**src/rtl/lvdc_din_serializer.sv**
```systemverilog
// lvdc_din_serializer: shifts a parallel word MSB-first onto DIN/DATAV, paced by computer bit strobes.
`timescale 1ns/1ps
module lvdc_din_serializer #(
    parameter int WIDTH = 26,
    parameter int CNTW  = 8
) (
    input  logic             CLK,
    input  logic             RSTN,
    input  logic [WIDTH-1:0] WORD,
    input  logic             WVALID,
    output logic             WREADY,
    input  logic             BITSTB,
    input  logic             WSTB,
    input  logic             ABORT,
    output logic             DIN,
    output logic             DATAV,
    output logic             DONE,
    output logic [CNTW-1:0]  WCNT
);
    localparam int CW = $clog2(WIDTH);
    localparam logic [CW-1:0] LAST = CW'(WIDTH - 1);

    typedef enum logic [1:0] {IDLE, ARMED, SHIFT} state_t;

    state_t            state_q, state_d;
    logic [WIDTH-1:0]  sr_q, sr_d;
    logic [CW-1:0]     cnt_q, cnt_d;
    logic              din_q, din_d, datav_q, datav_d, done_q, done_d;
    logic [CNTW-1:0]   wcnt_q, wcnt_d;

    // RSTN gates WREADY directly so it reads 0 throughout reset.
    assign WREADY = RSTN && !ABORT && (state_q == IDLE);
    assign DIN    = din_q;
    assign DATAV  = datav_q;
    assign DONE   = done_q;
    assign WCNT   = wcnt_q;

    always_comb begin
        state_d = state_q;
        sr_d    = sr_q;
        cnt_d   = cnt_q;
        din_d   = din_q;
        datav_d = datav_q;
        done_d  = 1'b0;
        wcnt_d  = wcnt_q;
        if (ABORT && state_q != IDLE) begin
            state_d = IDLE;
            din_d   = 1'b0;
            datav_d = 1'b0;
        end else if (state_q == IDLE) begin
            if (WVALID && WREADY) begin
                sr_d    = WORD;
                state_d = ARMED;
            end
        end else if (state_q == ARMED) begin
            if (BITSTB && WSTB) begin
                state_d = SHIFT;
                din_d   = sr_q[WIDTH-1];
                datav_d = 1'b1;
                sr_d    = {sr_q[WIDTH-2:0], 1'b0};
                cnt_d   = LAST;
            end
        end else if (BITSTB) begin
            // The strobe after the last bit retires the word rather than shifting.
            if (cnt_q != '0) begin
                din_d = sr_q[WIDTH-1];
                sr_d  = {sr_q[WIDTH-2:0], 1'b0};
                cnt_d = cnt_q - CW'(1);
            end else begin
                state_d = IDLE;
                din_d   = 1'b0;
                datav_d = 1'b0;
                done_d  = 1'b1;
                wcnt_d  = wcnt_q + CNTW'(1);
            end
        end
    end

    always_ff @(posedge CLK or negedge RSTN) begin
        if (!RSTN) begin
            state_q <= IDLE;
            sr_q    <= '0;
            cnt_q   <= '0;
            din_q   <= 1'b0;
            datav_q <= 1'b0;
            done_q  <= 1'b0;
            wcnt_q  <= '0;
        end else begin
            state_q <= state_d;
            sr_q    <= sr_d;
            cnt_q   <= cnt_d;
            din_q   <= din_d;
            datav_q <= datav_d;
            done_q  <= done_d;
            wcnt_q  <= wcnt_d;
        end
    end
endmodule

```
**config.mk**
```make
export PLATFORM = ihp-sg13g2
export DESIGN_NAME = lvdc_din_serializer
export DESIGN_NICKNAME = d
export VERILOG_FILES = /design/src/rtl/lvdc_din_serializer.sv
export SDC_FILE = /design/constraint.sdc
export NUM_CORES = 1
export LEC_CHECK = 0
export ABC_AREA = 1
export BUFFER_PORTS_ARGS = -buffer_cell sg13g2_buf_2
export CAP_MARGIN = 20
export CORE_MARGIN = 20
export CORE_UTILIZATION = 60
export CTS_CLUSTER_DIAMETER = 50
export DETAILED_ROUTE_END_ITERATION = 8
export GPL_ROUTABILITY_DRIVEN = 0
export PLACE_DENSITY = 0.87
export SLEW_MARGIN = 25
export SYNTH_ARGS = -nofsm -noshare
export SYNTH_HDL_FRONTEND = slang
export SYNTH_SLANG_ARGS = --single-unit
```
**constraint.sdc**
```tcl
create_clock -name CLK -period 3.2 [get_ports CLK]
set_input_delay 0.48 -clock CLK [delete_from_list [all_inputs] [get_ports CLK]]
set_output_delay 0.48 -clock CLK [all_outputs]
set_load 0.01 [all_outputs]
```
# Yosys cells after proc, flatten, opt, wreduce, memory -nomap -nowiden
# Cells that the tools add are included.
[word_totals] word_cells=78 inputBits=32 ff_bits=44
[op_classes] n_bitwise=4 addsub=2 reduce_logical=21 mux=34 n_eq_ne=10
[ops] cell="$mux W26" n=6
[ops] cell="$mux W5" n=4
[ops] cell="$mux W1" n=17
[ops] cell="$reduce_and A5 Y1" n=3
[ops] cell="$mux W2" n=7
[ops] cell="$ne A3 B2 Y1 const B" n=3
[ops] cell="$reduce_bool A3 Y1" n=3
[ops] cell="$add A8 B1 Y8 const B" n=1
[ops] cell="$reduce_and A4 Y1" n=2
[ops] cell="$reduce_bool A2 Y1" n=3
[ops] cell="$logic_and A1 B1 Y1" n=5
[ops] cell="$reduce_bool A5 Y1" n=1
[ops] cell="$sub A5 B1 Y5 const B" n=1
[ops] cell="$ne A2 B1 Y1 const B" n=2
[ops] cell="$ne A4 B3 Y1 const B" n=1
[ops] cell="$ne A4 B4 Y1 const B" n=1
[ops] cell="$not A1 Y1" n=4
[ops] cell="$reduce_bool A4 Y1" n=1
[ops] cell="$ne A3 B3 Y1 const B" n=1
[ops] cell="$reduce_and A3 Y1" n=1
[ops] cell="$eq A2 B1 Y1 const B" n=1
[ops] cell="$logic_not A2 Y1" n=1
[ops] cell="$ne A2 B2 Y1 const B" n=1
[ops] cell="$logic_not A1 Y1" n=1

# Depth between registers and ports, before layout
# Gate-level depths: netlist of the first run.
[logic_depth] depth_word=7 mapped_depth=9 depth_no_buf=9

# Worst setup path after synthesis of the first run
# No wires, ideal clock.
[synth_timing] path_type="input to register" from="input RSTN" to="register sr_q[1]" path_buffers=2 t_arrival_ps=1113 t_required_ps=3073 slack_ps=1960 stages=8 cell_sequence="inv_1 nor2_1 nand3_1 a21oi_1 nand2_1 buf_2 buf_2 o21ai_1"
[synth_between] elab_chain_cells=5
[synth_rtl] item="from (decl)" line_no="8" source="input logic RSTN,"
[synth_rtl] item="$logic_and A1 B1 Y1 (2 in series)" line_no="32" source="assign WREADY = RSTN && !ABORT && (state_q == IDLE);"
[synth_rtl] item="$logic_and A1 B1 Y1" line_no="51" source="if (WVALID && WREADY) begin"
[synth_rtl] item="$ne A2 B1 Y1 (no source line)"
[synth_rtl] item="$reduce_and A5 Y1 (no source line)"
[synth_rtl] item="to (signal assigned)" line_no="90" source="sr_q <= sr_d;"
[synth_rtl] item="to (decl)" line_no="26" source="logic [WIDTH-1:0] sr_q, sr_d;"
# No other way between the ends.
# A chain may end at the register's enable or synchronous reset.

# Worst setup path after layout of the first run
[layout_timing] from="register state_q[1]" to="register sr_q[8]"
[layout_between] elab_chain_cells=5 word_cells_on_any_way=14 cone_classes="3 x eq/ne; 2 x mux; 1 x bitwise; 8 x reduce/logical"
[layout_rtl] item="from (decl)" line_no="25" source="state_t state_q, state_d;"
[layout_rtl] item="from (signal assigned)" line_no="89" source="state_q <= state_d;"
[layout_rtl] item="$logic_not A2 Y1" line_no="32, 50"
[layout_rtl] item="$logic_and A1 B1 Y1" line_no="32"
[layout_rtl] item="$logic_and A1 B1 Y1" line_no="51"
[layout_rtl] item="$ne A2 B1 Y1 (no source line)"
[layout_rtl] item="$reduce_and A5 Y1 (no source line)"
# Parallel ways exist; a longest one is shown, timed or not.

==> impl_metrics.yaml, run 1 <==
critical_path:
  cp-end-kind: "flop"
  worstPathRequired_ps: 3300
  crit_type: "flop to flop"
  cp-start-kind: "flop"
  cp_max_fo: 8
  arrival_ps: 1700
cts:
  cts_tree: "built"
  clock_path_buffers: 2
  clockRootBuffer: "buf_4"
  numClockSinks: 44
  cts_buffers: 9
  cts_hold_buf: 0
  clkTransAtPathRegs_ps: 50
  insertion_delay_ps: 230
  htree_levels: 3
  postCtsSetupRepairBufs: 0
  cts-resized-gates: 0
outcome:
  status: "finished, final reports clean"
synthesis:
  synth-main-ff-cell: "dfrbpq_1"
  syn_area_per_cell_sq_um: 15.2
  yosys_warnings: 1
  syn_nets: 298
  ys_seq_area_frac: 0.534
  synth_cells: 266
  yosysUniqueCellTypes: 20
  synth_seq_cells: 44
  synth_area_sq_um: 4040
detailed_routing:
  viasPerCell: 5.54
  first_iter_violations: 113
  routed-via-count: 1838
  postRouteAntennaNets: 0
  drc_errors: 0
  avgRoutedWirePerCell_um: 20.7
  dr.pass1.iters: 5
  routed_wl_um: 6860
power:
  ir_worst_vdd_uv: 7560
  p_leak_nw: 122
  power_density_nw_per_um2: 428
  power_mw: 1.98
sta:
  maxSlewViolCount: 0
  fmaxAchievable_mhz: 624
  slew_headroom: 0.894
  tns_ps: 0
  setup_violations: 0
  rsz0062_at_grt: "false"
  finalHoldViolCount: 0
  min_period_ps: 1600
  clock-skew-final_ps: 5.55
  fin_crit_sh: 0.501
  drv_fanout: 0
  whs_ps: 290
  fin_ws_ps: 1600
  worst_pin_slew_ps: 266
floorplan:
  fp.dieW_um: 122
  core_sq_um: 6170
  die_area_sq_um: 14900
  rows: 20
  die_y_um: 122
  start_util: 0.654
  ioPinCount: 44
  tap_cells: 0
global_route:
  grt_pass1_vias: 1857
  grt_usage: 0.0681
  grt_max_degree: 9
  antenna_found_initial: 0
  grt_pass1_wl_um: 11000
  grt.overflow.total: 0
min_path:
  holdCritPathClass: "flop to flop"
final_layout:
  num_antenna_cells: 0
  n_fill_cell: 279
  syn2layout_area_growth_pct: 14.7
  layout-drive-gt1-share: 0.175
  nNetsFinal: 362
place:
  place_ws_ps: 1390
  dpl.hpwl_um: 5410
  numPortBuffers: 43
flow_run:
  cap_violations: 0
-- critical path: stages (launching register included) --
cell,delay (ps)
dfrbpq_1,210
nor2_2,70
buf_1,170
nand3_1,210
a21oi_1,100
nand2_1,130
buf_1,170
buf_1,150
buf_1,150
o21ai_1,110
-- power by group --
| part | total (mW) | internal (mW) | switching (mW) |
|---|---|---|---|
| Combinational | 0.607 | 0.259 | 0.348 |
| Sequential | 1.14 | 1.05 | 0.0894 |
| Clock | 0.229 | 0.107 | 0.122 |
| Total | 1.98 | 1.42 | 0.560 |
-- through the flow --
step | instance area (sq um) | utilization | cells
floorplan | 4040 | - | 266
global placement | 4470 | 0.725 | 319
detailed placement | 4470 | 0.725 | 319
CTS | 4630 | 0.750 | 332
global route | 4630 | 0.750 | 332
finish | 4630 | 0.750 | 332
-- routing by layer --
metal	wire length, um	track usage	vias up
Metal5	0	0	-
Metal4	158	0	0
Metal3	2920	0.101	37
Metal2	3780	0.182	771
Metal1	-	-	1030
-- synthesized netlist by cell type, drive strengths merged, types with 2 or more instances --
master / instances / area [sq um]
a21oi: 31 / 281
buf: 12 / 111
dfrbpq: 44 / 2160
inv: 20 / 114
nand2: 66 / 479
nand3: 7 / 63.5
nand4: 3 / 32.7
nor2: 9 / 79.8
nor2b: 25 / 227
o21ai: 38 / 345
xnor2: 5 / 72.6
xor2: 2 / 29.0
-- area by class of cell --
type / count / area (sq um) / share of cell area
flip-flops and latches: 44 / 2160 / 0.466
multi-input cells: 190 / 1650 / 0.358
clock inverters: 4 / 21.8 / 0.00471
clock buffers: 9 / 131 / 0.0282
inverters: 20 / 114 / 0.0247
repair buffers: 65 / 550 / 0.119
-- logic make-up after synthesis --
family	synth area share
AOI/OAI and AO/OA	0.158
xor gates and xnor gates	0.0252
buffers and inverters	0.0558
DFF	0.534
and+or+nand+nor	0.227
-- flip-flops by register name, summed over array words and instances (netlist names) --
signal / flops
DATAV: 1
DIN: 1
DONE: 1
WCNT: 8
cnt_q: 5
sr_q: 26
state_q: 2
-- worst paths after layout --
| kind | from | end | slack [ps] | depth (start not counted) |
|---|---|---|---|---|
| max in group asynchronous | RSTN | state_q[1] | 1960 | 4 |
| min | sr_q[1] | sr_q[1] | 290 | 2 |
| min in group asynchronous | RSTN | sr_q[19] | 470 | 1 |
| min reg2reg | sr_q[1] | sr_q[1] | 290 | 2 |
| max reg2reg | state_q[1] | sr_q[8] | 1600 | 9 |
| max | state_q[1] | sr_q[8] | 1600 | 9 |
-- cells in the final DEF (no fill, tap or decap), drive strengths merged, types with 2 or more instances in the layout --
master / instances
nor2: 9
inv: 24
nand3: 7
xor2: 2
nor2b: 25
a21oi: 31
dfrbpq: 44
xnor2: 5
nand2: 66
o21ai: 38
nand4: 3
buf: 74
Power figures use the tool's default switching activity.
==> inputs of run 2 (changes only) <==
--- a/config.mk
+++ b/config.mk
@@ -9,11 +9,11 @@
 export BUFFER_PORTS_ARGS = -buffer_cell sg13g2_buf_2
 export CAP_MARGIN = 20
 export CORE_MARGIN = 20
-export CORE_UTILIZATION = 60
+export CORE_UTILIZATION = 56
 export CTS_CLUSTER_DIAMETER = 50
 export DETAILED_ROUTE_END_ITERATION = 8
 export GPL_ROUTABILITY_DRIVEN = 0
-export PLACE_DENSITY = 0.87
+export PLACE_DENSITY = 0.82
 export SLEW_MARGIN = 25
 export SYNTH_ARGS = -nofsm -noshare
 export SYNTH_HDL_FRONTEND = slang
==> constraint.sdc (replaced) <==
create_clock -name CLK -period 1.5 [get_ports CLK]
set_input_delay 0.225 -clock CLK [delete_from_list [all_inputs] [get_ports CLK]]
set_output_delay 0.225 -clock CLK [all_outputs]
set_load 0.01 [all_outputs]
==> run 2 against run 1 <==
Against the previous run: maximum frequency is 24% higher; global-route usage is 0.89 points lower; sequential share of layout area is 0.18 points lower; non-clock buffer count is 2 higher; clock power is 110% higher; combinational power is 110% higher; die area is 4.8% higher; critical endpoint is now WCNT[5].
==> impl_metrics.yaml, run 2 (synthesized netlist as in run 1, its figures left out) <==
final_layout:
  n_fill_cell: 324
  multiInputGateArea_sq_um: 1650
  layout.cells.non_filler: 334
  top_register: "sr_q"
  nNetsFinal: 364
  largest_reg_flops: 26
  layout-drive-gt1-share: 0.180
  num_antenna_cells: 0
  final_common_cell: "nand2_1"
  seq_area_sq_um: 2160
  final_cell_area_sq_um: 4640
  mostFrequentLayoutCells: "nand2_1, buf_2, dfrbpq_1, o21ai_1, a21oi_1"
  syn2layout_area_growth_pct: 15.1
sta:
  worst_pin_slew_ps: 254
  maxSlewViolCount: 0
  min_period_ps: 1290
  slew_headroom: 0.899
  fmaxAchievable_mhz: 775
  rsz0062_at_grt: "false"
  clock-skew-final_ps: 3.90
  fin_crit_sh: 0.860
  finalHoldViolCount: 0
  drv_fanout: 0
  setup_violations: 0
  tns_ps: 0
global_route:
  grt.overflow.total: 0
  grt_pass1_wl_um: 10200
  antenna_found_initial: 0
  use_metal4: 0
  grt_pass1_vias: 1784
  top_usage_layer: "Metal2"
  grt_use_metal2: 0.148
  grt_max_degree: 9
  grt_usage: 0.0591
  use_metal3: 0.0953
cts:
  clkTransAtPathRegs_ps: 50
  cts-resized-gates: 0
  clock_path_buffers: 2
  clockRootBuffer: "buf_4"
  insertion_delay_ps: 230
  cts_tree: "built"
  cts_hold_buf: 0
  numClockSinks: 44
  postCtsSetupRepairBufs: 0
  htree_levels: 3
  cts_buffers: 9
power:
  power_density_nw_per_um2: 903
  ir_worst_vdd_uv: 7630
  power_mw: 4.19
  p_leak_nw: 154
critical_path:
  cp-start-kind: "flop"
  cp-end-kind: "flop"
  cp_max_fo: 7
  crit_type: "flop to flop"
  worstPathRequired_ps: 1590
  arrival_ps: 1380
outcome:
  status: "finished, final reports clean"
floorplan:
  fp.dieW_um: 125
  core_sq_um: 6710
  die_area_sq_um: 15600
  start_util: 0.602
  rows: 21
  ioPinCount: 44
  die_y_um: 125
  tap_cells: 0
detailed_routing:
  first_iter_violations: 82
  postRouteAntennaNets: 0
  drc_errors: 0
  dr.pass1.iters: 5
  wl_metal3_um: 2880
  routed-via-count: 1805
  wl_metal2_um: 3340
  wl_metal4_um: 151
  avgRoutedWirePerCell_um: 19.1
  routed_wl_um: 6380
  viasPerCell: 5.40
flow_run:
  cap_violations: 0
place:
  dpl.hpwl_um: 5220
  numPortBuffers: 43
  place_area_sq_um: 4490
  place_inst: 321
min_path:
  holdCritPathClass: "input port to flop"
[run 2: changes by cell type in the layout (fill, tap and decap cells not counted), sizes merged]
| cell | previous run | this run |
|---|---|---|
| buf | 74 | 76 |
[run 2: layout make-up]
class                   instances  share of cell area
clock buffers                   9              0.0281
clock inverters                 4             0.00469
inverters                      20              0.0246
multi-input cells             190               0.356
flip-flops and latches         44               0.464
repair buffers                 67               0.122
[run 2: worst max-delay path, cell delays in order, from the launching register on]
cell	delay (ps)
dfrbpq_1	210
nor2_2	100
nand4_1	240
nor3_2	230
buf_1	200
inv_4	60
o21ai_1	100
[run 2: path summary, 6_finish.rpt]
check	from	to	slack, ps	cells after the start
min reg2reg	sr_q[3]	sr_q[3]	290	2
max	cnt_q[0]	WCNT[5]	210	6
max in group asynchronous	RSTN	WCNT[0]	470	5
max reg2reg	cnt_q[0]	WCNT[5]	210	6
min	WORD[0]	sr_q[0]	190	3
min in group asynchronous	RSTN	sr_q[10]	350	2
[run 2: where the power goes]
group	switching [mW]	internal (mW)
Clock	0.244	0.228
Sequential	0.194	2.25
Combinational	0.716	0.561
[run 2: routing by layer]
layer	vias to the layer above	share of wire
Metal2	751	0.52
Metal1	1031	-
Metal4	0	0.024
Metal5	-	0
Metal3	23	0.45
[run 2: through the flow]
| stage | setup slack [ps] | hold WS, ps | utilization |
|---|---|---|---|
| 2_1_floorplan | 444 | 266 | - |
| 3_3_place_gp | 254 | 276 | 0.670 |
| 3_5_place_dp | 184 | 280 | 0.670 |
| 4_1_cts | 215 | 182 | 0.693 |
| 5_1_grt | 62.1 | 171 | 0.693 |
| 6_report | 210 | 193 | 0.693 |
==> inputs of run 3 (changes only) <==
--- a/config.mk
+++ b/config.mk
@@ -14,6 +14,7 @@
 export DETAILED_ROUTE_END_ITERATION = 8
 export GPL_ROUTABILITY_DRIVEN = 0
 export PLACE_DENSITY = 0.82
+export REMOVE_ABC_BUFFERS = 1
 export SLEW_MARGIN = 25
 export SYNTH_ARGS = -nofsm -noshare
 export SYNTH_HDL_FRONTEND = slang
==> run 3 against run 2 <==
Against the previous run: sequential share of layout area is 0.18 points lower; final cell count is 0.90% higher; worst setup slack worse by 81 ps; final area is 0.39% higher; hold slack worse by 4.4 ps; die area stayed put; sequential power hardly changed; count of clock-buffer cells in the layout stayed put; clock skew is 0.59 ps lower; first-iteration DRC count is 26% lower; largest power group unchanged.
==> impl_metrics.yaml, run 3 (synthesized netlist as in run 1, its figures left out) <==
outcome:
  status: "finished, final reports clean"
detailed_routing:
  postRouteAntennaNets: 0
  drc_errors: 0
  dr.pass1.iters: 4
  routed_wl_um: 7090
  wl_metal4_um: 205
  routed-via-count: 1909
  wl_metal3_um: 3000
  first_iter_violations: 61
  viasPerCell: 5.66
  wl_metal2_um: 3890
  avgRoutedWirePerCell_um: 21.0
final_layout:
  num_antenna_cells: 0
  n_fill_cell: 332
  multiInputGateArea_sq_um: 1650
  final_core_util: 0.695
  nNetsFinal: 367
  mostFrequentLayoutCells: "nand2_1, dfrbpq_1, buf_2, o21ai_1, a21oi_1"
  seq_area_sq_um: 2160
  layout-drive-gt1-share: 0.172
  final_common_cell: "nand2_1"
  syn2layout_area_growth_pct: 15.6
  largest_reg_flops: 26
  top_register: "sr_q"
min_path:
  hold_path_depth: 3
  hp-start: "WORD[0]"
  holdCritPathClass: "input port to flop"
  min_to: "sr_q[0]"
critical_path:
  reg2regPathDepth: 8
  cp_max_fo: 8
  cp.buffers_inverters: 3
  worstReg2RegEnd: "sr_q[4]"
  crit_chain: "nor2_2 > buf_1 > a21oi_1 > a21oi_1 > nand2_1 > buf_1 > buf_1 > o21ai_1"
  cp-end-kind: "flop"
  arrival_ps: 1460
  crit_type: "flop to flop"
  crit_path_frequent_cell: "buf_1"
  critical_path.max_stage_delay_ps: 220
  cp-start-kind: "flop"
  reg2reg_from: "state_q[1]"
  crit_family: "buffers and inverters"
  slowest_stage: "dfrbpq_1"
  r2r_setup_slack_ps: 130
  worstPathRequired_ps: 1580
cts:
  numClockSinks: 44
  cts_hold_buf: 0
  clockRootBuffer: "buf_4"
  cts-resized-gates: 0
  insertion_delay_ps: 230
  htree_levels: 3
  clock_path_buffers: 2
  cts_buffers: 9
  cts_tree: "built"
  clkTransAtPathRegs_ps: 40
  postCtsSetupRepairBufs: 0
floorplan:
  fp.dieW_um: 125
  start_util: 0.602
  core_sq_um: 6710
  ioPinCount: 44
  rows: 21
  tap_cells: 0
  die_y_um: 125
  die_area_sq_um: 15600
sta:
  whs_ps: 189
  slew_headroom: 0.889
  fin_crit_sh: 0.915
  worst_pin_slew_ps: 278
  maxSlewViolCount: 0
  drv_fanout: 0
  rsz0062_at_grt: "false"
  fmaxAchievable_mhz: 729
  setup_violations: 0
  finalHoldViolCount: 0
  min_period_ps: 1370
  clock-skew-final_ps: 3.32
place:
  dpl.hpwl_um: 5520
  numPortBuffers: 43
power:
  p_leak_nw: 150
  switching_share: 0.284
  power_switching_mw: 1.21
  p_int_mw: 3.05
  power_frac_clock: 0.113
  ir_worst_vdd_uv: 15200
  combinationalPowerShare: 0.311
  power_density_nw_per_um2: 913
  p_seq_frac: 0.576
global_route:
  antenna_found_initial: 0
  grt_max_degree: 9
  grt.overflow.total: 0
  grt_pass1_wl_um: 11300
  grt_usage: 0.0648
  grt_pass1_vias: 1905
flow_run:
  cap_violations: 0
run 3: cell count changes in the layout (fill, tap and decap cells not counted), sizes merged:
cell / delta
buf: +3
run 3: cell type report:
cell class              instances  share of cell area
flip-flops and latches         44               0.462
clock buffers                   9              0.0280
inverters                      20              0.0245
repair buffers                 70               0.126
clock inverters                 4             0.00467
multi-input cells             190               0.355
run 3: worst max-delay path by stage:
stage	start	to	slack, ps	cells past startpoint
after global routing	state_q[1]	sr_q[4]	10	8
final	state_q[1]	sr_q[4]	130	8
after CTS	state_q[1]	sr_q[4]	120	8
after detailed placement	RSTN	sr_q[6]	140	9
after global placement	RSTN	sr_q[7]	270	9
after floorplan	state_q[1]	sr_q[10]	-670	5
run 3: layer usage:
layer,vias up,GRT usage,share of wire
Metal4,0,0,0.029
Metal5,-,0,0
Metal1,1040,-,-
Metal2,831,0.169,0.55
Metal3,38,0.0996,0.42
run 3: power groups by stage:
stage,Sequential (mW),Clock (mW),Combinational [mW]
floorplan,2.43,0,0.898
finish,2.45,0.480,1.32
global placement,2.46,0,1.25
detailed placement,2.46,0,1.31
CTS,2.45,0.495,1.32
global route,2.49,0.536,1.47
run 3: stage by stage:
step	instances	worst slack (ps)	area (sq um)	power (mW)	TNS, ps
2_1_floorplan	254	-669	3920	3.33	-17340
3_3_place_gp	324	265	4510	3.71	0
3_5_place_dp	324	139	4510	3.78	0
4_1_cts	337	125	4660	4.27	0
5_1_grt	337	9.89	4660	4.50	0
6_report	337	128	4660	4.26	0
run 3: worst register-to-register path, delay by kind of cell (launching register included):
family / cells / stage delay [ps]
simple gates: 2 / 310
buf+inv: 3 / 420
flops: 1 / 220
compound gates: 3 / 290
